==> src/rtl/ssd_capture_decoder.sv <==
// ============================================================================
// Module      : ssd_capture_decoder
// Description : Recovers ASCII frames from a multiplexed active-low 7-segment
//               bus and streams changed frames (MSD first, then CR).
// Revision    : 1.0
// ============================================================================
`default_nettype none

module ssd_capture_decoder #(
    parameter int NUM_DIGITS    = 4,
    parameter int STABLE_CYCLES = 16
) (
    input  logic                  clk,
    input  logic                  rst,
    input  logic [NUM_DIGITS-1:0] an,
    input  logic [6:0]            seg,
    output logic                  out_valid,
    input  logic                  out_ready,
    output logic [7:0]            out_data,
    output logic                  overrun
);

    localparam int CW = $clog2(STABLE_CYCLES + 1);
    localparam int IW = (NUM_DIGITS > 1) ? $clog2(NUM_DIGITS) : 1;
    localparam logic [IW-1:0] C_IDX_MAX = IW'(NUM_DIGITS - 1);

    typedef logic [NUM_DIGITS-1:0][6:0] frame_t;
    typedef enum logic [1:0] {IDLE = 2'd0, SEND = 2'd1, TERM = 2'd2} state_t;

    function automatic logic [7:0] decode(input logic [6:0] p);
        case (p)
            7'b1000000: decode = "0";
            7'b1111001: decode = "1";
            7'b0100100: decode = "2";
            7'b0110000: decode = "3";
            7'b0011001: decode = "4";
            7'b0010010: decode = "5";
            7'b0000010: decode = "6";
            7'b1111000: decode = "7";
            7'b0000000: decode = "8";
            7'b0010000: decode = "9";
            7'b0001000: decode = "A";
            7'b0000011: decode = "B";
            7'b1000110: decode = "C";
            7'b0100001: decode = "D";
            7'b0000110: decode = "E";
            7'b0001110: decode = "F";
            7'b1000010: decode = "G";
            7'b0001001: decode = "H";
            7'b1110001: decode = "J";
            7'b0001010: decode = "K";
            7'b1000111: decode = "L";
            7'b0101011: decode = "M";
            7'b0001100: decode = "P";
            7'b0011000: decode = "Q";
            7'b0001101: decode = "R";
            7'b0000111: decode = "T";
            7'b1000001: decode = "U";
            7'b0101010: decode = "W";
            7'b0010001: decode = "Y";
            7'b1111111: decode = 8'h20;
            default:    decode = 8'h3F;
        endcase
    endfunction

    logic [NUM_DIGITS+6:0] r_prev;
    logic [CW-1:0]         r_cnt;
    frame_t                r_slot, w_slot_nx;
    logic [NUM_DIGITS-1:0] r_seen, w_seen_nx;
    logic                  r_frame_v;
    frame_t                r_frame;

    state_t                r_state;
    frame_t                r_buf, r_last_sent, r_pend;
    logic [IW-1:0]         r_idx;
    logic                  r_first, r_pend_v;

    logic w_same, w_capture, w_cand, w_pend_ok;

    // Capture exactly on the edge the count reaches its saturation value.
    assign w_same    = ({an, seg} == r_prev);
    assign w_capture = w_same && (r_cnt == CW'(STABLE_CYCLES - 1)) && $onehot(~an);

    always_comb begin
        w_slot_nx = r_slot;
        w_seen_nx = r_seen;
        for (int k = 0; k < NUM_DIGITS; k++) begin
            if (w_capture && !an[k]) begin
                w_slot_nx[k] = seg;
                w_seen_nx[k] = 1'b1;
            end
        end
    end

    assign w_cand    = r_frame_v && (r_first || (r_frame != r_last_sent));
    assign w_pend_ok = r_pend_v  && (r_first || (r_pend  != r_last_sent));

    always_ff @(posedge clk) begin
        if (rst) begin
            r_prev    <= '0;
            r_cnt     <= '0;
            r_slot    <= '0;
            r_seen    <= '0;
            r_frame_v <= 1'b0;
            r_frame   <= '0;
        end else begin
            r_prev <= {an, seg};
            if (!w_same)
                r_cnt <= '0;
            else if (r_cnt != CW'(STABLE_CYCLES))
                r_cnt <= r_cnt + 1'b1;
            r_slot    <= w_slot_nx;
            r_frame_v <= &w_seen_nx;
            if (&w_seen_nx) begin
                r_seen  <= '0;
                r_frame <= w_slot_nx;
            end else begin
                r_seen  <= w_seen_nx;
            end
        end
    end

    always_ff @(posedge clk) begin
        if (rst) begin
            r_state     <= IDLE;
            r_buf       <= '0;
            r_last_sent <= '0;
            r_pend      <= '0;
            r_pend_v    <= 1'b0;
            r_idx       <= '0;
            r_first     <= 1'b1;
            out_valid   <= 1'b0;
            out_data    <= 8'h00;
            overrun     <= 1'b0;
        end else begin
            overrun <= 1'b0;
            case (r_state)
                IDLE: begin
                    // A surviving pending frame goes first; a fresh one queues behind it.
                    if (w_pend_ok) begin
                        r_buf     <= r_pend;
                        r_idx     <= C_IDX_MAX;
                        out_valid <= 1'b1;
                        out_data  <= decode(r_pend[NUM_DIGITS-1]);
                        r_state   <= SEND;
                        r_pend_v  <= w_cand;
                        r_pend    <= r_frame;
                    end else if (w_cand) begin
                        r_buf     <= r_frame;
                        r_idx     <= C_IDX_MAX;
                        out_valid <= 1'b1;
                        out_data  <= decode(r_frame[NUM_DIGITS-1]);
                        r_state   <= SEND;
                        r_pend_v  <= 1'b0;
                    end else begin
                        r_pend_v  <= 1'b0;
                    end
                end
                SEND: begin
                    if (w_cand) begin
                        r_pend   <= r_frame;
                        r_pend_v <= 1'b1;
                        overrun  <= r_pend_v;
                    end
                    if (out_ready) begin
                        if (r_idx != '0) begin
                            r_idx    <= r_idx - 1'b1;
                            out_data <= decode(r_buf[r_idx - 1'b1]);
                        end else begin
                            r_state  <= TERM;
                            out_data <= 8'h0D;
                        end
                    end
                end
                TERM: begin
                    if (w_cand) begin
                        r_pend   <= r_frame;
                        r_pend_v <= 1'b1;
                        overrun  <= r_pend_v;
                    end
                    if (out_ready) begin
                        r_last_sent <= r_buf;
                        r_first     <= 1'b0;
                        out_valid   <= 1'b0;
                        out_data    <= 8'h00;
                        r_state     <= IDLE;
                    end
                end
                default: r_state <= IDLE;
            endcase
        end
    end

endmodule

`default_nettype wire

==> config.mk <==
export PLATFORM = asap7
export DESIGN_NAME = ssd_capture_decoder
export DESIGN_NICKNAME = d
export VERILOG_FILES = /design/src/rtl/ssd_capture_decoder.sv
export SDC_FILE = /design/constraint.sdc
export NUM_CORES = 1
export LEC_CHECK = 0
export BUFFER_PORTS_ARGS = -buffer_cell BUFx2_ASAP7_75t_R
export CORE_MARGIN = 1.2
export CORE_UTILIZATION = 50
export CORNER = BC
export CTS_CLUSTER_DIAMETER = 25
export DETAILED_ROUTE_END_ITERATION = 10
export PLACE_DENSITY = 0.68
export SLEW_MARGIN = 0
export SYNTH_ARGS = -nofsm -noshare
export SYNTH_HDL_FRONTEND = slang
export SYNTH_SLANG_ARGS = --single-unit
==> constraint.sdc <==
# times in ps, capacitances in fF
create_clock -name clk -period 605 [get_ports clk]
set_input_delay 60.5 -clock clk [delete_from_list [all_inputs] [get_ports clk]]
set_output_delay 60.5 -clock clk [all_outputs]
set_load 2 [all_outputs]
==> results.cfg, run 1 <==
[timing]
tns_ps = 0
finalMaxSlewViolations = 0
clock_skew_ps = 7.14
fin_crit_sh = 0.721
fin_crit_ps = 436
hold_slack_ps = 11.2
timing.fmax_mhz = 2290
hold_violations = 0
setup_viol = 0
rsz0062_at_grt = no
relSlewSlack = 0.433
worst_slew_pin_slew_ps = 181

[floorplan]
num_rows = 65
die_height_um = 20.3
core_area_um2 = 313
die_w_um = 20.3
io_pins = 24
die_area_um2 = 412
initial_utilization = 0.513

[global_routing]
first_global_vias = 9522
grt_util_m3 = 0.190
grt_pass1_wl_um = 5080
groute.usage.overall = 0.0951
globalRoutem2Util = 0.239
use_m4 = 0.0171
grt_max_degree = 58
gr-max-usage-layer = M2
grt-ovfl-total = 0

[clock_network]
cts_setup_buffers = 0
clk_pin_slew_ps = 17
cts.sink_count = 190
htreeDepth = 4
clockRootBuffer = BUFx4
clock_path_buffers = 2
ctsResizeCount = 0
clkLatencyLatePin_ps = 66
cts_buffers = 17
ctsHoldBuffers = 0
cts_tree = built

[synth]
syn_area_per_cell_um2 = 0.130
synth_cell_type_count = 45
synth-xor-area-share = 0.0626
yosysWarnings = 1
syn_area_um2 = 160
synth_comb_area_leader = compound AO/OA/AOI/OAI gates
synth_nets = 1250
synth-simple-area-share = 0.229
postSynthCellCount = 1236
synth_compound_area_frac = 0.286
ys_seq_area_frac = 0.345
synthAdderAreaFrac = 0
ys_ff_latch = 190

[final_layout]
stdcell_count = 1330
fin_area_um2 = 166
diodes = 0
areaGrowthSynthToFinish_pct = 3.51
final_net_count = 1201
drive_above_1_share = 0.317

[drt]
wl_m3_um = 1610
viasPerCell = 8.25
wirelength_m2_um = 1400
finalWirelength_um = 3280
wl_m4_um = 227
ant_nets = 0
drtIter0Drc = 411
wl_per_cell_um = 2.46
firstDrtPassIters = 4
vias = 11000
drc_errors = 0

[placed_design]
dpl.hpwl_um = 2300
dpl-instance-area_um2 = 159
place_congestion = 0.564
port_buffers = 22
dp_cells = 1298

[power]
vdd_ir_drop_max_uv = 2040
power.density_nw_per_um2 = 5560
power.leakage_nw = 113

[run_status]
outcome = finished clean

[worst_setup_path]
cp_slowest_cell = DFFHQNx1
path_buf_inv = 1
critical_path.cell_chain = XOR2x2 -> OR4x1 -> OR5x1 -> OR4x1 -> OA211x2 -> NOR3x1 -> OA21x2 -> INVx1 -> OR3x1 -> AO21x1 -> AO21x1 -> OA21x2
cp_top_family = simple AND/OR/NAND/NOR gates
slowest_delay_ps = 52
crit_path_start_kind = flop
worstPathMaxFanout = 14
setup.worst_path.end_class = flop
cp_data_required_time_ps = 666
cp_data_arrival_time_ps = 497
crit_type = reg2reg

[job]
max-cap-violations = 0

[min_path]
min_path_type = in2reg
-- metal layers --
metal | vias up | part of all wire
M1 | 4261 | -
M2 | 6087 | 0.43
M3 | 584 | 0.49
M4 | 37 | 0.069
M5 | 0 | 0.012
M6 | 0 | 0
M7 | - | 0
-- final timing paths --
check	to	startpoint	cells past startpoint	slack, ps
setup / recovery	flop	r_frame[19]	12	169
hold / removal	r_slot[24]	rst	2	11
setup reg to reg	flop	r_frame[19]	12	169
hold reg to reg	r_frame[17]	r_frame[17]	1	36
-- cell usage in the layout, fill, tap and decap left out, drive strengths merged, types with 28 or more instances in the layout --
master and n:
DFFHQN 190, OA211 112, AOI211 36, AND2 56
AO21 94, INV 105, NOR2 64, OR4 31
OAI22 28, OR3 47, OA21 28, BUF 51
OR2 43, XOR2 38, NAND2 103
-- cell families (layout without fill, tap and decap cells) --
group,count (synthesis),count (layout)
AOI/OAI and AO/OA,384,384
buffers and inverters,199,163
and+or+nand+nor,400,400
other,1,1
DFF,190,190
xor gates and xnor gates,62,62
-- stage by stage --
stage          utilization  setup slack (ps)  power (mW)
6_report             0.531               169       0.923
5_1_grt              0.531               161       0.941
2_1_floorplan            -               213       0.513
4_1_cts              0.531               173       0.928
3_5_place_dp         0.508               147       0.515
3_3_place_gp         0.507               150       0.515
-- Yosys cell counts, drive strengths merged --
master	n	share of area
NOR2	64	0.036
OA33	1	0.00091
OR3	47	0.026
OA31	3	0.0041
XOR2	38	0.038
AND4	8	0.0051
AND5	1	0.00073
AO33	1	0.00091
AO31	1	0.0015
NAND2	103	0.057
INV	99	0.028
AO22	13	0.011
OA22	3	0.0027
AO21	94	0.051
XNOR2	24	0.025
DFFHQN	190	0.35
AND2	56	0.031
BUF	100	0.049
AO221	10	0.0091
OR4	31	0.020
AND3	27	0.015
OAI21	19	0.014
AO32	14	0.010
NOR3	5	0.0050
AOI211	36	0.039
OR2	43	0.023
AOI21	15	0.011
OAI22	28	0.025
TIELO	1	0.00027
OA21	28	0.018
OR5	15	0.011
OA211	112	0.081
AOI22	3	0.0027
AO222	3	0.0033
-- flip-flops by register name, summed over array words and instances (netlist names), named ones only --
register	flops
out_data	7
out_valid	1
overrun	1
r_buf	28
r_cnt	5
r_first	1
r_frame	28
r_frame_v	1
r_idx	2
r_last_sent	28
r_pend	28
r_pend_v	1
r_prev	11
r_seen	4
r_slot	28
r_state	2
-- power breakdown --
part	total, mW	internal, mW	switching (mW)
combinational	0.0242	0.00783	0.0163
clock	0.425	0.207	0.219
sequential	0.474	0.473	0.000869
-- worst register-to-register path, stage by stage, from the launching register on --
cell and delay [ps]:
DFFHQNx1 52, XOR2x2 29, OR4x1 26, OR5x1 36, OR4x1 35, OA211x2 37
NOR3x1 45, OA21x2 47, INVx1 41, OR3x1 39, AO21x1 19, AO21x1 15
OA21x2 13
-- cell type report --
type	count	area [um2]
Fill cell	1583	147
Multi-Input combinational cell	846	92.6
Sequential cell	190	55.4
Inverter	99	4.42
Clock buffer	19	3.92
Tap cell	130	3.79
Clock inverter	13	3.18
Timing Repair Buffer	32	2.65
Tie cell	1	0.0437
(Power assumes the default switching activity.)
==> inputs of run 2 (changes only) <==
--- a/config.mk
+++ b/config.mk
@@ -11,7 +11,7 @@
 export CORNER = BC
 export CTS_CLUSTER_DIAMETER = 25
 export DETAILED_ROUTE_END_ITERATION = 10
-export PLACE_DENSITY = 0.68
+export PLACE_DENSITY = 0.71
 export SLEW_MARGIN = 0
 export SYNTH_ARGS = -nofsm -noshare
 export SYNTH_HDL_FRONTEND = slang
==> constraint.sdc (replaced) <==
# times in ps, capacitances in fF
create_clock -name clk -period 370 [get_ports clk]
set_input_delay 37 -clock clk [delete_from_list [all_inputs] [get_ports clk]]
set_output_delay 37 -clock clk [all_outputs]
set_load 2 [all_outputs]
==> results.cfg, run 2 (same netlist as run 1, synthesis figures left out) <==
[final_layout]
drive_above_1_share = 0.376
multi_input_area_um2 = 92.8
final_common_cell = DFFHQNx1
fill_cells = 1543
diodes = 0
final_net_count = 1309
layout_common_cells = DFFHQNx1, OA211x2, NAND2x1
fin_area_um2 = 177
seq_area_um2 = 55.4
areaGrowthSynthToFinish_pct = 10.3

[floorplan]
die_w_um = 20.3
die_height_um = 20.3
io_pins = 24
num_rows = 65
initial_utilization = 0.513
core_area_um2 = 313
die_area_um2 = 412

[drt]
wirelength_m2_um = 1360
firstDrtPassIters = 4
wl_m4_um = 310
drc_errors = 0
ant_nets = 0
finalWirelength_um = 3370
wl_per_cell_um = 2.34
drtIter0Drc = 330
viasPerCell = 7.96
wl_m3_um = 1660
vias = 11400
top_layer = M5

[job]
max-cap-violations = 0

[worst_setup_path]
worstPathMaxFanout = 8
cpMostUsedCell = OR5x1
critical_path.cell_chain = XOR2x2 -> OR4x1 -> OR5x1 -> OR5x1 -> OA211x2 -> BUFx6f -> OR5x1 -> OA21x2 -> BUFx6f -> AOI21x1 -> OA21x2 -> OA211x2 -> AO221x1
crit_path_start_kind = flop
crit_type = reg2reg
cp_slowest_cell = DFFHQNx1
setup.worst_path.end_class = flop
slowest_delay_ps = 42
ff2ff_setup_slack_ps = 7
ff2ff_path_depth = 13
cp_data_arrival_time_ps = 418
cp.depth = 13
cp_top_family = simple AND/OR/NAND/NOR gates
path_buf_inv = 2
rr_startpoint = r_last_sent[17]
cp_data_required_time_ps = 425

[min_path]
min_path_type = in2reg
min_path_cells = 3
min_from = seg[1]
min_to = r_prev[1]

[placed_design]
place_congestion = 0.570
dp_slack_ps = -9.38
dpl-instance-area_um2 = 168
port_buffers = 22
dpl.hpwl_um = 2470

[timing]
tns_ps = 0
setup_ws_ps = 6.51
relSlewSlack = 0.612
finalMaxSlewViolations = 0
hold_violations = 0
fin_crit_ps = 363
worst_slew_pin_slew_ps = 124
timing.fmax_mhz = 2750
clock_skew_ps = 5.17
setup_viol = 0
fin_crit_sh = 0.982

[global_routing]
grt_max_degree = 59
grt-ovfl-total = 0
groute.usage.overall = 0.0988
first_global_vias = 10200
grt_pass1_wl_um = 5290

[clock_network]
clk_pin_slew_ps = 17
clockRootBuffer = BUFx4
clock_path_buffers = 2
clkLatencyLatePin_ps = 65
cts.sink_count = 190
htreeDepth = 4
cts_tree = built
cts_buffers = 17

[power]
power.leakage_nw = 130
power.density_nw_per_um2 = 9050
vdd_ir_drop_max_uv = 3570

[run_status]
outcome = finished clean
-- run 2: changes by cell type in the layout (fill, tap and decap cells not counted), moves of 2 or more --
cell | before | now
CKINVDCx6p67 | 0 | 2
CKINVDCx8 | 3 | 1
BUFx6f | 0 | 18
BUFx2 | 22 | 28
BUFx24 | 1 | 4
INVx6 | 4 | 1
BUFx3 | 9 | 94
CKINVDCx9p33 | 2 | 0
-- run 2: routing by layer --
metal / vias up / global-route usage
M1: 4477 / -
M2: 6302 / 0.248
M3: 637 / 0.198
M4: 32 / 0.0159
M5: 0 / 0.0154
M6: 0 / 0
M7: - / 0
-- run 2: final cells by class --
type	count	area share
timing repair buffer	140	0.0728
inverter	99	0.0251
tap	130	0.0214
clock buffer	22	0.0296
sequential	190	0.313
tie	1	0.000247
clock inverter	10	0.0133
multi-input combinational	846	0.524
-- run 2: timing repair --
action	in CTS	in global routing
resized for setup	0	4
endpoints found under the setup margin	0	12
hold buffers	4	2
endpoints found under the hold margin	3	2
setup buffers	0	3
-- run 2: worst max path at each step --
stage	from	end	slack, ps
floorplan	seg[6]	flop	2
global placement	an[1]	flop	-5
detailed placement	an[1]	flop	-9
CTS	r_prev[8]	flop	2
global route	r_last_sent[17]	flop	-0.8
finish	r_last_sent[17]	flop	7
-- run 2: where the power goes --
part | switching [mW] | internal [mW]
Sequential | 0.00139 | 0.774
Combinational | 0.0280 | 0.0166
Clock | 0.346 | 0.436
Total | 0.375 | 1.23
-- run 2: metrics by stage --
step	utilization	total power [mW]	hold slack (ps)	cells
final	0.566	1.60	5.50	1438
after floorplan	-	0.839	34.5	1236
after global placement	0.539	0.846	35.5	1397
after CTS	0.564	1.61	1.00	1433
after detailed placement	0.539	0.846	36.2	1397
after global routing	0.566	1.63	1.36	1438
-- run 2: tightest hold or removal path, cell delays in order --
cell	delay, ps
BUFx2	13
BUFx3	17
AND2x2	16
==> inputs of run 3 (changes only) <==
--- a/config.mk
+++ b/config.mk
@@ -11,7 +11,7 @@
 export CORNER = BC
 export CTS_CLUSTER_DIAMETER = 25
 export DETAILED_ROUTE_END_ITERATION = 10
-export PLACE_DENSITY = 0.71
+export PLACE_DENSITY = 0.7
 export SLEW_MARGIN = 0
 export SYNTH_ARGS = -nofsm -noshare
 export SYNTH_HDL_FRONTEND = slang
==> results.cfg, run 3 (same netlist as run 1, synthesis figures left out) <==
[run_status]
outcome = finished clean

[drt]
drc_errors = 0
top_layer = M5
vias = 11600
wl_per_cell_um = 2.35
firstDrtPassIters = 4
wl_m4_um = 284
viasPerCell = 8.06
wirelength_m2_um = 1390
finalWirelength_um = 3400
wl_m3_um = 1680
ant_nets = 0
drtIter0Drc = 388

[worst_setup_path]
rr_startpoint = r_last_sent[19]
slowest_delay_ps = 46
critical_path.cell_chain = XOR2x2 -> OR4x1 -> OR5x1 -> OR4x1 -> OA211x2 -> BUFx6f -> OR5x1 -> OA21x2 -> BUFx3 -> AOI21x1 -> OA21x2 -> OA211x2 -> AO221x1
path_buf_inv = 2
ff2ff_path_depth = 13
worstPathMaxFanout = 8
cp_data_arrival_time_ps = 421
setup.worst_path.end_class = flop
cp_slowest_cell = DFFHQNx1
crit_type = reg2reg
crit_path_start_kind = flop
ff2ff_setup_slack_ps = 6
cp_top_family = simple AND/OR/NAND/NOR gates
cp_data_required_time_ps = 427

[clock_network]
clockRootBuffer = BUFx4
htreeDepth = 4
cts_buffers = 17
cts_tree = built
clk_pin_slew_ps = 16
clock_path_buffers = 2
cts.sink_count = 190
clkLatencyLatePin_ps = 68

[power]
power.leakage_nw = 130
p_int_mw = 1.16
seqPwrFrac = 0.500
pwr-share-clk = 0.471
vdd_ir_drop_max_uv = 3440
switching_share = 0.253
pwr-share-comb = 0.029
power.switching_mw = 0.392
power.density_nw_per_um2 = 8740

[final_layout]
final_common_cell = DFFHQNx1
fill_cells = 1540
layout_common_cells = DFFHQNx1, OA211x2, NAND2x1, BUFx3, AO21x1
drive_above_1_share = 0.379
diodes = 0
areaGrowthSynthToFinish_pct = 10.5
final_net_count = 1314

[timing]
setup_ws_ps = 5.63
timing.fmax_mhz = 2740
relSlewSlack = 0.537
setup_viol = 0
fin_crit_sh = 0.985
fin_crit_ps = 364
clock_skew_ps = 6.48
finalMaxSlewViolations = 0
hold_violations = 0
tns_ps = 0
hold_slack_ps = 2.90
worst_slew_pin_slew_ps = 148
rsz0062_at_grt = yes

[min_path]
min_path_type = in2reg
min_to = r_prev[9]
min_path_cells = 3
min_from = an[2]

[placed_design]
place_congestion = 0.562
dpl.hpwl_um = 2440
dp_slack_ps = -12.9
port_buffers = 22

[floorplan]
io_pins = 24
core_area_um2 = 313
die_height_um = 20.3
die_area_um2 = 412
num_rows = 65
initial_utilization = 0.513
die_w_um = 20.3

[global_routing]
first_global_vias = 10200
grt_max_degree = 60
grt-ovfl-total = 0
groute.usage.overall = 0.0985
grt_pass1_wl_um = 5270

[job]
max-cap-violations = 0
## run 3: power by group through the flow
stage	clock network, mW	registers [mW]	logic [mW]
global route	0.755	0.774	0.0465
floorplan	0	0.802	0.0370
finish	0.731	0.775	0.0445
CTS	0.733	0.776	0.0446
detailed placement	0	0.802	0.0434
global placement	0	0.802	0.0431
## run 3: worst register-to-register path: stages (launching register included)
cell and delay, ps:
DFFHQNx1 46, XOR2x2 23, OR4x1 26, OR5x1 35, OR4x1 31, OA211x2 39, BUFx6f 20, OR5x1 31
OA21x2 21, BUFx3 20, AOI21x1 10, OA21x2 19, OA211x2 18, AO221x1 14
## run 3: cell type report
cell class                 count  area, um2  share of cell area
inverter                      99       4.46              0.0252
multi-input combinational    848       93.0               0.525
tie                            1     0.0437            0.000247
timing repair buffer         143       13.0              0.0733
tap                          130       3.79              0.0214
sequential                   190       55.4               0.312
clock inverter                13       3.37              0.0190
clock buffer                  19       4.24              0.0239
## run 3: through the flow
step | area, um2 | util | std cells | total power, mW
floorplan | 160 | - | 1236 | 0.839
global placement | 168 | 0.537 | 1395 | 0.846
detailed placement | 168 | 0.537 | 1395 | 0.846
CTS | 176 | 0.563 | 1432 | 1.55
global route | 177 | 0.567 | 1443 | 1.58
finish | 177 | 0.567 | 1443 | 1.55
## run 3: routing by layer
layer	vias to the layer above	GRT usage
M6	0	0
M5	0	0.0180
M7	-	0
M2	6438	0.245
M3	659	0.196
M4	36	0.0176
M1	4491	-
## run 3: worst max-delay path by stage
stage	slack [ps]	start	cells past startpoint	end
2_1_floorplan	2	seg[6]	15	flop
3_3_place_gp	-9	an[1]	14	flop
3_5_place_dp	-13	an[1]	14	flop
4_1_cts	0.5	r_pend[4]	12	flop
5_1_grt	-3	r_last_sent[17]	13	flop
6_report	6	r_last_sent[19]	13	flop
## run 3: what timing repair did
item,CTS,global route
endpoints found under the hold margin,4,0
pin swaps,1,10
hold buffers,5,0
setup buffers,0,9
endpoints found under the setup margin,3,12
cloned,0,2
resized for setup,1,5
